File: src/rtl/pipe_hazard_ctrl_if.sv
// pipe_hazard_ctrl_if
//   Groups the hazard controller's pipeline-facing signals.
//   master : pipeline side; drives stage status, observes stall/flush controls.
//   slave  : hazard controller; observes stage status, drives stall/flush controls.
//   Status  : exe_valid, fw_valid, exe_multi, exe_done, exe_redirect,
//             mem_req, mem_ack, trap
//   Control : exe_ready, exe_start, exe_flush, id_flush, if_stall, id_stall,
//             mem_stall, mem_err, stall_cycles[31:0]
interface pipe_hazard_ctrl_if;
  logic        exe_valid;
  logic        fw_valid;
  logic        exe_multi;
  logic        exe_done;
  logic        exe_redirect;
  logic        mem_req;
  logic        mem_ack;
  logic        trap;
  logic        exe_ready;
  logic        exe_start;
  logic        exe_flush;
  logic        id_flush;
  logic        if_stall;
  logic        id_stall;
  logic        mem_stall;
  logic        mem_err;
  logic [31:0] stall_cycles;

  modport master (
    output exe_valid, fw_valid, exe_multi, exe_done, exe_redirect,
           mem_req, mem_ack, trap,
    input  exe_ready, exe_start, exe_flush, id_flush, if_stall, id_stall,
           mem_stall, mem_err, stall_cycles
  );

  modport slave (
    input  exe_valid, fw_valid, exe_multi, exe_done, exe_redirect,
           mem_req, mem_ack, trap,
    output exe_ready, exe_start, exe_flush, id_flush, if_stall, id_stall,
           mem_stall, mem_err, stall_cycles
  );
endinterface

File: src/rtl/pipe_hazard_ctrl.sv
// pipe_hazard_ctrl
//   Pipeline hazard controller: stalls IF/ID/EXE for multi-cycle EXE units and
//   data-memory waits, flushes on taken redirects and traps, and raises a
//   memory timeout error that is treated like a trap.
// Parameters
//   FLUSH_CYCLES : cycles spent in FLUSH after a redirect or trap (1..7)
//   MEM_TIMEOUT  : MEM_WAIT cycles before mem_err fires (1..255)
// Ports
//   clk : clock, posedge
//   rst : synchronous, active-high reset
//   bus : pipe_hazard_ctrl_if.slave (stage status in, stall/flush controls out)
// Optional feature
//   PIPE_STALL_CNT_EN : when defined, stall_cycles counts id_stall cycles
//                       (saturating); otherwise stall_cycles is tied to 0.
module pipe_hazard_ctrl #(
  parameter int unsigned FLUSH_CYCLES = 1,
  parameter int unsigned MEM_TIMEOUT  = 255
) (
  input logic               clk,
  input logic               rst,
  pipe_hazard_ctrl_if.slave bus
);

  typedef enum logic [1:0] {
    S_RUN      = 2'd0,
    S_EXE_WAIT = 2'd1,
    S_MEM_WAIT = 2'd2,
    S_FLUSH    = 2'd3
  } state_e;

  localparam logic [2:0] FLUSH_LOAD = 3'(FLUSH_CYCLES - 1);
  localparam logic [7:0] TMO_LAST   = 8'(MEM_TIMEOUT - 1);

  state_e     state_q, state_d;
  logic [2:0] flush_cnt_q, flush_cnt_d;
  logic [7:0] tmo_q, tmo_d;
  logic       done_q, done_d;

  logic done_eff;
  logic exe_ok;
  logic new_wait;
  logic exe_ready, exe_start, exe_flush, id_flush;
  logic if_stall, id_stall, mem_stall, mem_err;

  // A done pulse seen during a memory stall is remembered in done_q.
  assign done_eff = bus.exe_done | done_q;
  assign exe_ok   = ~bus.exe_valid |
                    (bus.fw_valid & (~bus.exe_multi | done_eff));
  assign new_wait = bus.exe_valid & bus.exe_multi & bus.fw_valid & ~bus.exe_done;

  always_comb begin
    state_d     = state_q;
    flush_cnt_d = flush_cnt_q;
    tmo_d       = tmo_q;
    done_d      = 1'b0;
    exe_ready   = 1'b0;
    exe_start   = 1'b0;
    exe_flush   = 1'b0;
    id_flush    = 1'b0;
    if_stall    = 1'b0;
    id_stall    = 1'b0;
    mem_stall   = 1'b0;
    mem_err     = 1'b0;

    if (rst) begin
      // Kill everything in flight while reset is held.
      exe_flush = 1'b1;
      id_flush  = 1'b1;
    end else if (state_q == S_FLUSH) begin
      id_flush = 1'b1;
      if (bus.trap) begin
        exe_flush   = 1'b1;
        flush_cnt_d = FLUSH_LOAD;
      end else if (flush_cnt_q == 3'd0) begin
        state_d = S_RUN;
      end else begin
        flush_cnt_d = flush_cnt_q - 3'd1;
      end
    end else begin
      mem_stall = bus.mem_req & ~bus.mem_ack;
      exe_ready = ~mem_stall & exe_ok;
      if_stall  = ~exe_ready;
      id_stall  = ~exe_ready;
      mem_err   = (state_q == S_MEM_WAIT) & mem_stall & (tmo_q == TMO_LAST);

      if (bus.trap | mem_err) begin
        exe_flush   = 1'b1;
        id_flush    = 1'b1;
        state_d     = S_FLUSH;
        flush_cnt_d = FLUSH_LOAD;
      end else if (mem_stall) begin
        // An outstanding multi-cycle op stays in EXE_WAIT; only RUN enters
        // MEM_WAIT, so the timeout only covers pure memory waits.
        unique case (state_q)
          S_RUN: begin
            state_d = S_MEM_WAIT;
            tmo_d   = 8'd0;
          end
          S_MEM_WAIT: tmo_d = tmo_q + 8'd1;
          default:    done_d = done_eff;
        endcase
      end else if ((state_q == S_EXE_WAIT) && !done_eff) begin
        state_d = S_EXE_WAIT;
      end else if ((state_q != S_EXE_WAIT) && new_wait) begin
        // Reached from RUN, or from MEM_WAIT when the op was held back by
        // the memory stall; the op is launched only once.
        state_d   = S_EXE_WAIT;
        exe_start = 1'b1;
      end else if (bus.exe_valid & bus.exe_redirect & exe_ready) begin
        // The branch itself retires, so only the younger stages are killed.
        id_flush    = 1'b1;
        state_d     = S_FLUSH;
        flush_cnt_d = FLUSH_LOAD;
      end else begin
        state_d = S_RUN;
      end
    end
  end

  always_ff @(posedge clk) begin
    if (rst) begin
      state_q     <= S_RUN;
      flush_cnt_q <= 3'd0;
      tmo_q       <= 8'd0;
      done_q      <= 1'b0;
    end else begin
      state_q     <= state_d;
      flush_cnt_q <= flush_cnt_d;
      tmo_q       <= tmo_d;
      done_q      <= done_d;
    end
  end

`ifdef PIPE_STALL_CNT_EN
  logic [31:0] stall_cnt_q;

  always_ff @(posedge clk) begin
    if (rst) begin
      stall_cnt_q <= 32'd0;
    end else if (id_stall && (stall_cnt_q != 32'hFFFF_FFFF)) begin
      stall_cnt_q <= stall_cnt_q + 32'd1;
    end
  end

  assign bus.stall_cycles = stall_cnt_q;
`else
  assign bus.stall_cycles = 32'd0;
`endif

  assign bus.exe_ready = exe_ready;
  assign bus.exe_start = exe_start;
  assign bus.exe_flush = exe_flush;
  assign bus.id_flush  = id_flush;
  assign bus.if_stall  = if_stall;
  assign bus.id_stall  = id_stall;
  assign bus.mem_stall = mem_stall;
  assign bus.mem_err   = mem_err;

endmodule
File: src/flat_wrapper.sv
// flat-port wrapper written by rule: the top's interface ports become plain ports
module pipe_hazard_ctrl_flat 
#(
  parameter int unsigned FLUSH_CYCLES = 1,
  parameter int unsigned MEM_TIMEOUT  = 255
)
  (clk, rst, bus_exe_valid, bus_fw_valid, bus_exe_multi, bus_exe_done, bus_exe_redirect, bus_mem_req, bus_mem_ack, bus_trap, bus_exe_ready, bus_exe_start, bus_exe_flush, bus_id_flush, bus_if_stall, bus_id_stall, bus_mem_stall, bus_mem_err, bus_stall_cycles);
  pipe_hazard_ctrl_if bus_i ();
  input logic clk;
  input logic rst;
  input wire logic [$bits(bus_i.exe_valid)-1:0] bus_exe_valid;
  input wire logic [$bits(bus_i.fw_valid)-1:0] bus_fw_valid;
  input wire logic [$bits(bus_i.exe_multi)-1:0] bus_exe_multi;
  input wire logic [$bits(bus_i.exe_done)-1:0] bus_exe_done;
  input wire logic [$bits(bus_i.exe_redirect)-1:0] bus_exe_redirect;
  input wire logic [$bits(bus_i.mem_req)-1:0] bus_mem_req;
  input wire logic [$bits(bus_i.mem_ack)-1:0] bus_mem_ack;
  input wire logic [$bits(bus_i.trap)-1:0] bus_trap;
  output wire logic [$bits(bus_i.exe_ready)-1:0] bus_exe_ready;
  output wire logic [$bits(bus_i.exe_start)-1:0] bus_exe_start;
  output wire logic [$bits(bus_i.exe_flush)-1:0] bus_exe_flush;
  output wire logic [$bits(bus_i.id_flush)-1:0] bus_id_flush;
  output wire logic [$bits(bus_i.if_stall)-1:0] bus_if_stall;
  output wire logic [$bits(bus_i.id_stall)-1:0] bus_id_stall;
  output wire logic [$bits(bus_i.mem_stall)-1:0] bus_mem_stall;
  output wire logic [$bits(bus_i.mem_err)-1:0] bus_mem_err;
  output wire logic [$bits(bus_i.stall_cycles)-1:0] bus_stall_cycles;
  assign bus_i.exe_valid = bus_exe_valid;
  assign bus_i.fw_valid = bus_fw_valid;
  assign bus_i.exe_multi = bus_exe_multi;
  assign bus_i.exe_done = bus_exe_done;
  assign bus_i.exe_redirect = bus_exe_redirect;
  assign bus_i.mem_req = bus_mem_req;
  assign bus_i.mem_ack = bus_mem_ack;
  assign bus_i.trap = bus_trap;
  assign bus_exe_ready = bus_i.exe_ready;
  assign bus_exe_start = bus_i.exe_start;
  assign bus_exe_flush = bus_i.exe_flush;
  assign bus_id_flush = bus_i.id_flush;
  assign bus_if_stall = bus_i.if_stall;
  assign bus_id_stall = bus_i.id_stall;
  assign bus_mem_stall = bus_i.mem_stall;
  assign bus_mem_err = bus_i.mem_err;
  assign bus_stall_cycles = bus_i.stall_cycles;
  pipe_hazard_ctrl #(.FLUSH_CYCLES(FLUSH_CYCLES), .MEM_TIMEOUT(MEM_TIMEOUT)) u_core (.clk(clk), .rst(rst), .bus(bus_i));
endmodule
File: config.mk
export PLATFORM = ihp-sg13g2
export DESIGN_NAME = pipe_hazard_ctrl_flat
export DESIGN_NICKNAME = d
export VERILOG_FILES = /design/src/rtl/pipe_hazard_ctrl_if.sv /design/src/rtl/pipe_hazard_ctrl.sv /design/src/flat_wrapper.sv
export SDC_FILE = /design/constraint.sdc
export NUM_CORES = 1
export LEC_CHECK = 0
export ABC_AREA = 1
export BUFFER_PORTS_ARGS = -buffer_cell sg13g2_buf_2
export CORE_MARGIN = 20
export CORE_UTILIZATION = 50
export DETAILED_ROUTE_END_ITERATION = 12
export GPL_TIMING_DRIVEN = 1
export MAX_ROUTING_LAYER = Metal4
export PLACE_DENSITY = 0.77
export SLEW_MARGIN = 20
export SYNTH_ARGS = -nofsm -noshare
export SYNTH_HDL_FRONTEND = slang
export SYNTH_SLANG_ARGS = --single-unit
File: constraint.sdc
create_clock -name clk -period 1.4 [get_ports clk]
set_input_delay 0.07 -clock clk [delete_from_list [all_inputs] [get_ports clk]]
set_output_delay 0.07 -clock clk [all_outputs]
set_load 0.03 [all_outputs]
# After elaboration in Yosys (flattened, before gate mapping)
# Index checks and enable logic that the tools add are counted.
dict set report classes {
  add_sub_neg 2
  n_bitwise 22
  reduce_logical 11
  muxes 43
  n_eq_ne 12
}
# operator count
set ops {}
lappend ops {{two-way mux 1 bit} 25}
lappend ops {{two-way mux 3 bit} 8}
lappend ops {{two-way mux 2 bit} 9}
lappend ops {{case mux 8 bit (2 select lines)} 1}
lappend ops {{AND 1 bit} 10}
lappend ops {{adder 8 x 1 -> 8 bit, second input constant} 1}
lappend ops {{== test 8 bit, second input constant} 1}
lappend ops {{inverter 1 bit} 8}
lappend ops {{inequality test 3 x 1 -> 1 bit, second input constant} 2}
lappend ops {{OR reduction 6 bit} 1}
lappend ops {{AND reduction 5 bit} 1}
lappend ops {{== test 2 bit, second input constant} 2}
lappend ops {{inequality test 2 bit, second input constant} 2}
lappend ops {{inequality test 4 x 3 -> 1 bit, second input constant} 1}
lappend ops {{bitwise OR 1 bit} 4}
lappend ops {{AND reduction 4 bit} 1}
lappend ops {{zero test 3 bit} 1}
lappend ops {{inequality test 3 x 2 -> 1 bit, second input constant} 1}
lappend ops {{inequality test 3 bit, second input constant} 1}
lappend ops {{AND reduction 3 bit} 1}
lappend ops {{nonzero test 3 bit} 1}
lappend ops {{subtractor 3 x 1 -> 3 bit, second input constant} 1}
lappend ops {{== test 2 x 1 -> 1 bit, second input constant} 1}
lappend ops {{logical AND 1 bit} 2}
lappend ops {{other kinds (4)} 4}
dict set report word_totals {
  register_bits 14
  word_cells 94
  output_inout_bits 40
}

# Longest topological paths before layout
# Gate-level depths: netlist of run 1.
dict set report logic_depth {
  ltp_word 13
  depth_mapped 11
  mapped_depth_nobuf 11
}

# Least setup slack after synthesis of run 1
# No wires, ideal clock.
dict set report synth_path {
  path_type {register to register}
  startpoint {reg u_core.state_q[0]}
  endpoint {reg u_core.flush_cnt_q[2]}
  stages_incl_launch_ff 9
  setup_slack_ns 0.312
  setup_time_ns 0.130
  required_ns 1.270
  t_arrival_ns 0.959
  path_cell_list {dfrbpq_1 inv_2 nand2_2 nor2_2 nand3_1 nand2_2 nor2_1 nand3_1 a21oi_1}
}
dict set report synth_between {
  elab_chain_len 6
  word_cells_on_any_way 17
  classes_between {8 x eq/ne; 2 x mux; 3 x bitwise; 4 x reduce/logical}
}
# element line
set synth_lines {}
lappend synth_lines {{start, declared} pipe_hazard_ctrl.sv:34} ;# state_e state_q, state_d;
lappend synth_lines {{start signal, assigned} pipe_hazard_ctrl.sv:127} ;# state_q <= state_d;
lappend synth_lines {{== test 2 bit} pipe_hazard_ctrl.sv:84} ;# mem_err = (state_q == S_MEM_WAIT) & mem_stall & (tmo_q == TMO_LAST);
lappend synth_lines {{AND 1 bit (2 in a row)} pipe_hazard_ctrl.sv:84}
lappend synth_lines {{bitwise OR 1 bit} pipe_hazard_ctrl.sv:86} ;# if (bus.trap | mem_err) begin
lappend synth_lines {{inequality test 3 x 2 -> 1 bit (no line), or another cell as far along} n/a}
lappend synth_lines {{AND reduction 5 bit (no line) or two-way mux 3 bit (tied branches)} n/a}
lappend synth_lines {{end signal, assigned} pipe_hazard_ctrl.sv:128} ;# flush_cnt_q <= flush_cnt_d;
lappend synth_lines {{end, declared} pipe_hazard_ctrl.sv:35} ;# logic [2:0] flush_cnt_q, flush_cnt_d;
# Parallel ways exist; a longest one is shown, timed or not.
# A chain may end at the register's enable or synchronous reset.

# Worst setup path in the final report of run 1
dict set report layout_path {
  startpoint {reg u_core.state_q[0]}
  endpoint {reg u_core.tmo_q[6]}
}
dict set report layout_between {
  elab_chain_len 6
  word_cells_on_any_way 11
  classes_between {2 x eq/ne; 1 x mux; 5 x bitwise; 3 x reduce/logical}
}
# element line
set layout_lines {}
lappend layout_lines {{== test 2 bit} {pipe_hazard_ctrl.sv:84, pipe_hazard_ctrl.sv:94}}
lappend layout_lines {{AND 1 bit (2 in a row)} pipe_hazard_ctrl.sv:84}
lappend layout_lines {{bitwise OR 1 bit} pipe_hazard_ctrl.sv:86}
lappend layout_lines {{inverter 1 bit (no line)} n/a}
lappend layout_lines {{AND reduction 4 bit (no line)} n/a}
lappend layout_lines {{end signal, assigned} pipe_hazard_ctrl.sv:129} ;# tmo_q <= tmo_d;
lappend layout_lines {{end, declared} pipe_hazard_ctrl.sv:36} ;# logic [7:0] tmo_q, tmo_d;
# Parallel ways exist; a longest one is shown, timed or not.

==> flow_summary.yaml, run 1 <==
clocking:
  ctsResizeCount: 0
  clkTransAtPathRegs_ns: 0.08
  cts-buffers-inserted: 3
  root_buffer: "buf_2"
  cts_tree: "done"
  htreeDepth: 1
  clkLatencyLatePin_ns: 0.17
  holdBufCountCts: 0
  ctsLongestPathBuffers: 2
  cts.sinks: 14
  postCtsSetupRepairBufs: 0
power:
  ir_worst_vdd_v: 0.00510
  power_density_nw_per_um2: 369
  power.leakage_nw: 85.9
detailed_routing:
  wl_per_cell_microns: 19.0
  wirelength_mm: 3.85
  drc: 0
  vias: 985
  avgViaCountPerCell: 4.85
  antenna_left: 0
  drt-initial-drc-count: 70
  drt_pass1_iterations: 4
yosys:
  netlist_instances: 172
  yosysWarningCount: 1
  netlist_area_sq_um: 1990
  syn_area_per_cell_sq_um: 11.6
  synth_seq_cells: 14
  ys_seq_area_share_pct: 34.4
  ys_types: 23
timing:
  skew_ns: 0.00130
  clock.fmax_mhz: 812
  drv_fanout: 0
  post-route-period-util_pct: 88.0
  maxSlewViolCount: 0
  tightest_slew_ns: 0.236
  rsz0062_at_grt: "false"
  fin_crit_ns: 1.23
  hold_viol_final: 0
  slew_headroom_pct: 90.6
  setup_viol: 0
  fin_tns_setup_ns: 0
worst_hold_path:
  hold_depth: 2
  hold_class: "primary input to flop"
  hp-start: "rst"
  min_to: "u_core.tmo_q[7]"
finish:
  diodes: 0
  area_growth_pct: 13.1
  n_fill_cell: 215
  mostFrequentLayoutCells: "tielo, nand2_1, nor2_1, buf_2"
  layout_commonest_cell: "tielo"
  drive_gt1_share_pct: 20.7
  final_cells: 203
  nNetsFinal: 215
floorplan:
  initial_core_util_pct: 55.9
  taps: 0
  die_w_microns: 103
  ios: 50
  dieArea_sq_um: 10600
  placementRows: 15
  core_sq_um: 3570
  die_y_microns: 103
global_routing:
  grt_util_metal2_pct: 10.5
  metal3_usage_pct: 10.4
  grt_usage_pct: 7.35
  antenna_found_initial: 0
  grt_busiest_layer: "Metal2"
  grt_pass1_vias: 1102
  grt.metal4_usage_pct: 0
  grt_max_degree: 9
  overflow: 0
  grt_pass1_wl_mm: 6.28
critical_path:
  rr_endpoint: "u_core.tmo_q[6]"
  path_delay_family: "simple AND/OR/NAND/NOR gates"
  critical_path.max_stage_delay_ns: 0.28
  crit_slowest_cell: "dfrbpq_1"
  startpoint_type: "flop"
  worstPathMaxFanout: 7
  crit_buf_inv: 1
  reg2reg_from: "u_core.state_q[0]"
  worstPathArrival_ns: 1.29
  end_kind: "flop"
  crit_required_ns: 1.46
  r2r_slack_ns: 0.17
  r2r.worst_path.cells: 10
  crit_type: "flop to flop"
  crit_chain: "inv_2, nand2_2, nor2_2, nand3_1, nand2_2, nor2_2, nand2_2, nor3_1, nor2_1, nor2_2"
placed_design:
  hpwl_mm: 3.31
  routabilityCongestion: 0.709
  post-place-cells: 200
  port_buffers: 17
run:
  drv_cap: 0
outcome:
  outcome: "complete, no violations"
-- metal layers --
layer	vias up	part of all wire, %	routed length, microns
Metal1	537	-	-
Metal2	436	40	1540
Metal3	12	59	2260
Metal4	0	1.4	53
Metal5	-	0	0
-- worst max path at each step --
stage	startpoint	endpoint	slack, ns	cells after the start
after floorplan	u_core.state_q[0]	u_core.flush_cnt_q[2]	0.31	8
after CTS	u_core.state_q[0]	u_core.tmo_q[6]	0.17	10
final	u_core.state_q[0]	u_core.tmo_q[6]	0.17	10
after global placement	u_core.state_q[0]	u_core.tmo_q[6]	0.21	10
after detailed placement	u_core.state_q[0]	u_core.tmo_q[6]	0.21	10
after global routing	u_core.state_q[0]	u_core.tmo_q[6]	0.04	10
-- power breakdown --
group / internal [W] / total (W) / switching [W]
combinational: 0.0000361 / 0.000158 / 0.000122
sequential: 0.000547 / 0.000555 / 0.00000786
clock: 0.0000432 / 0.000120 / 0.0000764
-- cells by family (layout without fill, tap and decap cells) --
| kind of cell | Yosys count | in the layout | synth area share, % |
|---|---|---|---|
| AO/OA/AOI/OAI | 12 | 12 | 5.73 |
| buffers and inverters | 52 | 39 | 18.2 |
| AND/OR/NAND/NOR | 92 | 92 | 40.9 |
| other | 2 | 46 | 0.728 |
| flip-flops | 14 | 14 | 34.4 |
-- per-stage QoR --
stage / power (W) / util [%] / hold slack, ns / area [sq um] / worst slack, ns
after global routing: 0.000865 / 63.3 / 0.0433 / 2260 / 0.0421
final: 0.000832 / 63.3 / 0.0574 / 2260 / 0.168
after CTS: 0.000835 / 63.3 / 0.0464 / 2260 / 0.172
after floorplan: 0.000704 / - / 0.123 / 2310 / 0.312
after detailed placement: 0.000718 / 62.5 / 0.248 / 2230 / 0.212
after global placement: 0.000716 / 62.5 / 0.245 / 2230 / 0.208
-- flip-flops by register name (all words and copies together), names as in the netlist --
register	cells
u_core.flush_cnt_q	3
u_core.state_q	2
u_core.done_q	1
u_core.tmo_q	8
-- synth_stat cells (all sizes together) --
cell type | number | area share, %
tielo | 1 | 0.36
dfrbpq | 14 | 34
nor2b | 4 | 1.8
nand2 | 28 | 11
inv | 19 | 6.2
tiehi | 1 | 0.36
o21ai | 4 | 1.8
nor4 | 1 | 0.55
nand2b | 3 | 1.4
nand4 | 2 | 1.1
nor2 | 31 | 13
a21oi | 8 | 3.9
buf | 33 | 12
nor3 | 8 | 5.5
nand3b | 2 | 1.3
and2 | 1 | 0.45
nand3 | 12 | 5.5
-- cell type report --
class                           instances  area [sq um]  share of cell area, %
Sequential cell                        14           686                   30.4
Inverter                               19           123                   5.47
Tie cell                               46           334                   14.8
Clock buffer                            3          27.2                   1.21
Multi-Input combinational cell        104           931                   41.3
Timing Repair Buffer                   17           154                   6.84
No activity file was read; power rests on OpenSTA's default activity.
==> inputs of run 2 (changes only) <==
--- a/config.mk
+++ b/config.mk
@@ -7,12 +7,14 @@
 export LEC_CHECK = 0
 export ABC_AREA = 1
 export BUFFER_PORTS_ARGS = -buffer_cell sg13g2_buf_2
+export CAP_MARGIN = 10
 export CORE_MARGIN = 20
 export CORE_UTILIZATION = 50
 export DETAILED_ROUTE_END_ITERATION = 12
 export GPL_TIMING_DRIVEN = 1
 export MAX_ROUTING_LAYER = Metal4
 export PLACE_DENSITY = 0.77
+export RECOVER_POWER = 50
 export SLEW_MARGIN = 20
 export SYNTH_ARGS = -nofsm -noshare
 export SYNTH_HDL_FRONTEND = slang
==> run 2 against run 1 <==
  * Non-clock buffer count is the same
  * Clock skew is essentially flat
  * Design area fell by 0.72%
  * Hold slack better by 0.0021 ns
  * Utilization fell by 0.46 points
  * Largest power group unchanged
  * Sequential cell count stayed put
  * Largest cell class unchanged
  * Critical path depth down 2
==> flow_summary.yaml, run 2 (synthesized netlist as in run 1, its figures left out) <==
floorplan:
  die_y_microns: 103
  ios: 50
  initial_core_util_pct: 55.9
  core_sq_um: 3570
  die_w_microns: 103
  dieArea_sq_um: 10600
  placementRows: 15
  taps: 0
detailed_routing:
  drt-initial-drc-count: 71
  antenna_left: 0
  wl_per_cell_microns: 18.9
  wirelength_mm: 3.84
  drc: 0
  vias: 976
  avgViaCountPerCell: 4.81
  drt_pass1_iterations: 4
timing:
  rsz0062_at_grt: "false"
  hold_viol_final: 0
  post-route-period-util_pct: 88.1
  slew_headroom_pct: 90.8
  maxSlewViolCount: 0
  setup_viol: 0
  drv_fanout: 0
  tightest_slew_ns: 0.230
  clock.fmax_mhz: 810
  fin_tns_setup_ns: 0
  skew_ns: 0.00112
  fin_crit_ns: 1.23
global_routing:
  grt_pass1_wl_mm: 6.28
  grt_pass1_vias: 1102
  grt_usage_pct: 7.35
  antenna_found_initial: 0
  grt_max_degree: 9
  overflow: 0
critical_path:
  crit_required_ns: 1.45
  worstPathArrival_ns: 1.28
  crit_type: "flop to flop"
  end_kind: "flop"
  startpoint_type: "flop"
  r2r_slack_ns: 0.17
  worstPathMaxFanout: 5
finish:
  final_cells: 203
  mostFrequentLayoutCells: "tielo, nor2_1, nand2_1"
  diodes: 0
  drive_gt1_share_pct: 16.7
  regMostFlops: "u_core.tmo_q"
  n_fill_cell: 222
  layout_commonest_cell: "tielo"
  largestRegisters: "u_core.tmo_q x8, u_core.flush_cnt_q x3, u_core.state_q x2"
  nNetsFinal: 215
  area_growth_pct: 12.3
  largest_reg_flops: 8
clocking:
  htreeDepth: 1
  ctsResizeCount: 0
  cts_tree: "done"
  clkLatencyLatePin_ns: 0.17
  cts.sinks: 14
  ctsLongestPathBuffers: 2
  postCtsSetupRepairBufs: 0
  holdBufCountCts: 0
  cts-buffers-inserted: 3
  clkTransAtPathRegs_ns: 0.08
  root_buffer: "buf_2"
outcome:
  outcome: "complete, no violations"
placed_design:
  post-place-cells: 200
  hpwl_mm: 3.31
  routabilityCongestion: 0.709
  port_buffers: 17
power:
  power.leakage_nw: 85.2
  power_density_nw_per_um2: 371
  ir_worst_vdd_v: 0.00513
worst_hold_path:
  hold_class: "primary input to flop"
run:
  drv_cap: 0
[run 2: cell types whose count changed in the layout (fill, tap and decap cells not counted)]
cell	before	now
buf_1	0	7
buf_2	20	13
nor2_1	24	25
nor2_2	7	6
[run 2: routing by layer]
metal	wire length [microns]	up-vias	GRT usage (%)	share of wire, %
Metal1	-	536	-	-
Metal2	1550	429	10.5	40
Metal3	2240	11	10.4	58
Metal4	47	0	0	1.2
Metal5	0	-	-	0
[run 2: per-stage QoR]
step | setup slack [ns] | hold slack [ns] | cell area (sq um) | total power [W] | util, %
2_1_floorplan | 0.312 | 0.123 | 2310 | 0.000704 | -
4_1_cts | 0.172 | 0.0464 | 2260 | 0.000835 | 63.3
6_report | 0.166 | 0.0595 | 2240 | 0.000830 | 62.8
5_1_grt | 0.0312 | 0.0433 | 2240 | 0.000862 | 62.8
3_3_place_gp | 0.208 | 0.245 | 2230 | 0.000716 | 62.5
3_5_place_dp | 0.212 | 0.248 | 2230 | 0.000718 | 62.5
[run 2: worst paths after layout]
| kind | cells past startpoint | start | to |
|---|---|---|---|
| worst max-delay path | 8 | u_core.tmo_q[5] | u_core.tmo_q[0] |
| worst min-delay path | 2 | rst | u_core.tmo_q[7] |
| worst max register to register | 8 | u_core.tmo_q[5] | u_core.tmo_q[0] |
| worst min register to register | 2 | u_core.flush_cnt_q[2] | u_core.flush_cnt_q[2] |
[run 2: cell type report]
class	count	area [sq um]	share of cell area, %
tie cells	46	334	14.9
inverters	19	123	5.51
clock buffers	3	27.2	1.22
multi-input cells	104	927	41.4
flip-flops and latches	14	686	30.6
repair buffers	17	142	6.32
[run 2: critical path: stages, from the launching register on]
cell and delay, ns:
dfrbpq_1 0.24, nand2_1 0.09, nor2_1 0.08, nand3_1 0.20, nand3_1 0.10, nor2_1 0.11, a21oi_2 0.13, inv_4 0.07
nor3_2 0.08
[run 2: report_power, final]
part	internal, W	switching (W)
clock network	0.0000432	0.0000763
logic	0.0000341	0.000122
registers	0.000547	0.00000768
total	0.000624	0.000205
==> inputs of run 3 (changes only) <==
--- a/config.mk
+++ b/config.mk
@@ -5,7 +5,6 @@
 export SDC_FILE = /design/constraint.sdc
 export NUM_CORES = 1
 export LEC_CHECK = 0
-export ABC_AREA = 1
 export BUFFER_PORTS_ARGS = -buffer_cell sg13g2_buf_2
 export CAP_MARGIN = 10
 export CORE_MARGIN = 20
==> run 3 against run 2 <==
  * Count of clock-buffer cells in the layout stayed put
  * Highest routed layer unchanged
  * First-iteration DRC count is 38% higher
  * Critical path type is now flop to output pin
  * Largest power group unchanged
  * Die area is 0.94% higher
  * Power is 0.17% lower
  * Maximum frequency is 3.7% lower
  * Utilization is 2.1 points lower
  * Worst setup slack worse by 0.047 ns
==> flow_summary.yaml, run 3 <==
outcome:
  outcome: "complete, no violations"
detailed_routing:
  drt_pass1_iterations: 4
  drc: 0
  wirelength_mm: 4.39
  wl_per_cell_microns: 22.3
  antenna_left: 0
  vias: 1116
  avgViaCountPerCell: 5.66
  drt-initial-drc-count: 98
global_routing:
  grt_usage_pct: 8.05
  overflow: 0
  antenna_found_initial: 0
  grt_pass1_vias: 1078
  grt_max_degree: 9
  grt_pass1_wl_mm: 6.89
critical_path:
  end_kind: "output pin"
  worstPathMaxFanout: 8
  reg2reg_from: "u_core.tmo_q[1]"
  crit_required_ns: 1.33
  worstSetupStartpoint: "u_core.state_q[0]"
  worstPathArrival_ns: 1.21
  startpoint_type: "flop"
  crit_type: "flop to output pin"
finish:
  final-seq-area_sq_um: 686
  largest_reg_flops: 8
  mostFrequentLayoutCells: "tielo, buf_2, dfrbpq_1, tiehi, nor2_1"
  regMostFlops: "u_core.tmo_q"
  multiInputGateArea_sq_um: 1020
  diodes: 0
  largestRegisters: "u_core.tmo_q x8, u_core.flush_cnt_q x3, u_core.state_q x2"
  n_fill_cell: 229
  drive_gt1_share_pct: 11.7
  nNetsFinal: 209
  layout_commonest_cell: "tielo"
  area_growth_pct: 14.9
yosys:
  ys.flop_type: "dfrbpq_1"
  yosysWarningCount: 1
  synth_most_common_cell: "buf_1"
  synth_top_cell_area_share_pct: 33.9
  ys_seq_area_share_pct: 33.9
  netlist_area_sq_um: 2020
  synth_seq_cells: 14
  netlist_instances: 162
  synth_top_area_cell: "dfrbpq_1"
  ys_top_cells_by_area: "dfrbpq_1, buf_1, o21ai_1, nor2_1, nor3_1"
  ys_top_cells_by_count: "buf_1, dfrbpq_1, nor2_1"
  syn_area_per_cell_sq_um: 12.5
  ys_types: 30
timing:
  post-route-period-util_pct: 91.5
  rsz0062_at_grt: "true"
  fin_crit_ns: 1.28
  worst_slack_ns: 0.119
  drv_fanout: 0
  setup_viol: 0
  fin_tns_setup_ns: 0
  skew_ns: 0.00198
  hold_viol_final: 0
  maxSlewViolCount: 0
  slew_headroom_pct: 84.3
  holdWs_ns: 0.136
  tightest_slew_ns: 0.393
  clock.fmax_mhz: 780
floorplan:
  die_w_microns: 104
  taps: 0
  die_y_microns: 104
  core_sq_um: 3830
  ios: 50
  dieArea_sq_um: 10700
  initial_core_util_pct: 52.8
  placementRows: 16
clocking:
  cts-buffers-inserted: 3
  htreeDepth: 1
  clkTransAtPathRegs_ns: 0.07
  ctsLongestPathBuffers: 2
  cts_tree: "done"
  cts.sinks: 14
  root_buffer: "buf_2"
  clkLatencyLatePin_ns: 0.17
power:
  power_density_nw_per_um2: 356
  ir_worst_vdd_v: 0.00303
  power.leakage_nw: 97.4
  total_power_w: 0.000828
placed_design:
  routabilityCongestion: 0.692
  hpwl_mm: 3.74
  port_buffers: 17
  place_ws_ns: 0.179
run:
  drv_cap: 0
worst_hold_path:
  hold_class: "primary input to flop"
  hp-start: "bus_mem_req"
[run 3: cell types whose count changed after synthesis, sizes merged, moves of 4 or more]
| cell | previous run | this run |
|---|---|---|
| o21ai | 4 | 10 |
| nor4 | 1 | 7 |
| inv | 19 | 9 |
| or2 | 0 | 6 |
| nand3 | 12 | 5 |
| nor2 | 31 | 12 |
| nand2 | 28 | 5 |
| buf | 33 | 37 |
[run 3: critical path, cell delays in order, from the launching register on]
cell and delay [ns]:
dfrbpq_1 0.22, buf_2 0.13, nor2b_2 0.15, o21ai_1 0.13, and3_1 0.15, or3_1 0.15
buf_2 0.11
[run 3: path summary, 6_finish.rpt]
path,end,slack (ns),cells after the start
max reg2reg,u_core.tmo_q[7],0.24,5
max,bus_id_flush,0.12,6
min,u_core.done_q,0.14,3
min reg2reg,u_core.tmo_q[4],0.33,2
[run 3: cell type report]
type	count	area share (%)
clock buffer	3	1.17
inverter	9	2.11
timing repair buffer	25	9.05
sequential	14	29.5
multi-input combinational	100	43.8
tie	46	14.4
[run 3: timing repair]
item / 4_1_cts / 5_1_grt
pin swaps: 1 / 0
hold buffers: 0 / 0
cloned: 0 / 0
endpoints found under the setup margin: 2 / 2
setup buffers: 1 / 0
resized for setup: 0 / 3
[run 3: report_power, final]
part	switching, W	internal [W]	total, W
combinational	0.000124	0.0000395	0.000164
sequential	0.00000386	0.000542	0.000546
clock	0.0000749	0.0000432	0.000118
total	0.000203	0.000625	0.000828
[run 3: stage by stage]
stage	area [sq um]	util (%)	std cells
after floorplan	2340	-	206
after global placement	2280	59.5	193
after detailed placement	2280	59.5	193
after CTS	2310	60.4	197
after global routing	2330	60.7	197
final	2330	60.7	197
[run 3: layer usage]
metal | track usage [%] | wire length [microns] | vias up
Metal1 | - | - | 562
Metal2 | 16.0 | 2270 | 498
Metal3 | 8.07 | 1880 | 56
Metal4 | 0.0458 | 241 | 0
Metal5 | - | 0 | -
[run 3: kinds of logic (layout without fill, tap and decap cells)]
logic type / Yosys count / in the layout / synth area share [%]
AOI/OAI and AO/OA: 21 / 21 / 10.4
DFF: 14 / 14 / 33.9
muxes: 2 / 2 / 1.79
buffers and inverters: 46 / 37 / 15.8
other: 2 / 46 / 0.717
xor gates and xnor gates: 3 / 3 / 2.15
and+or+nand+nor: 74 / 74 / 35.3
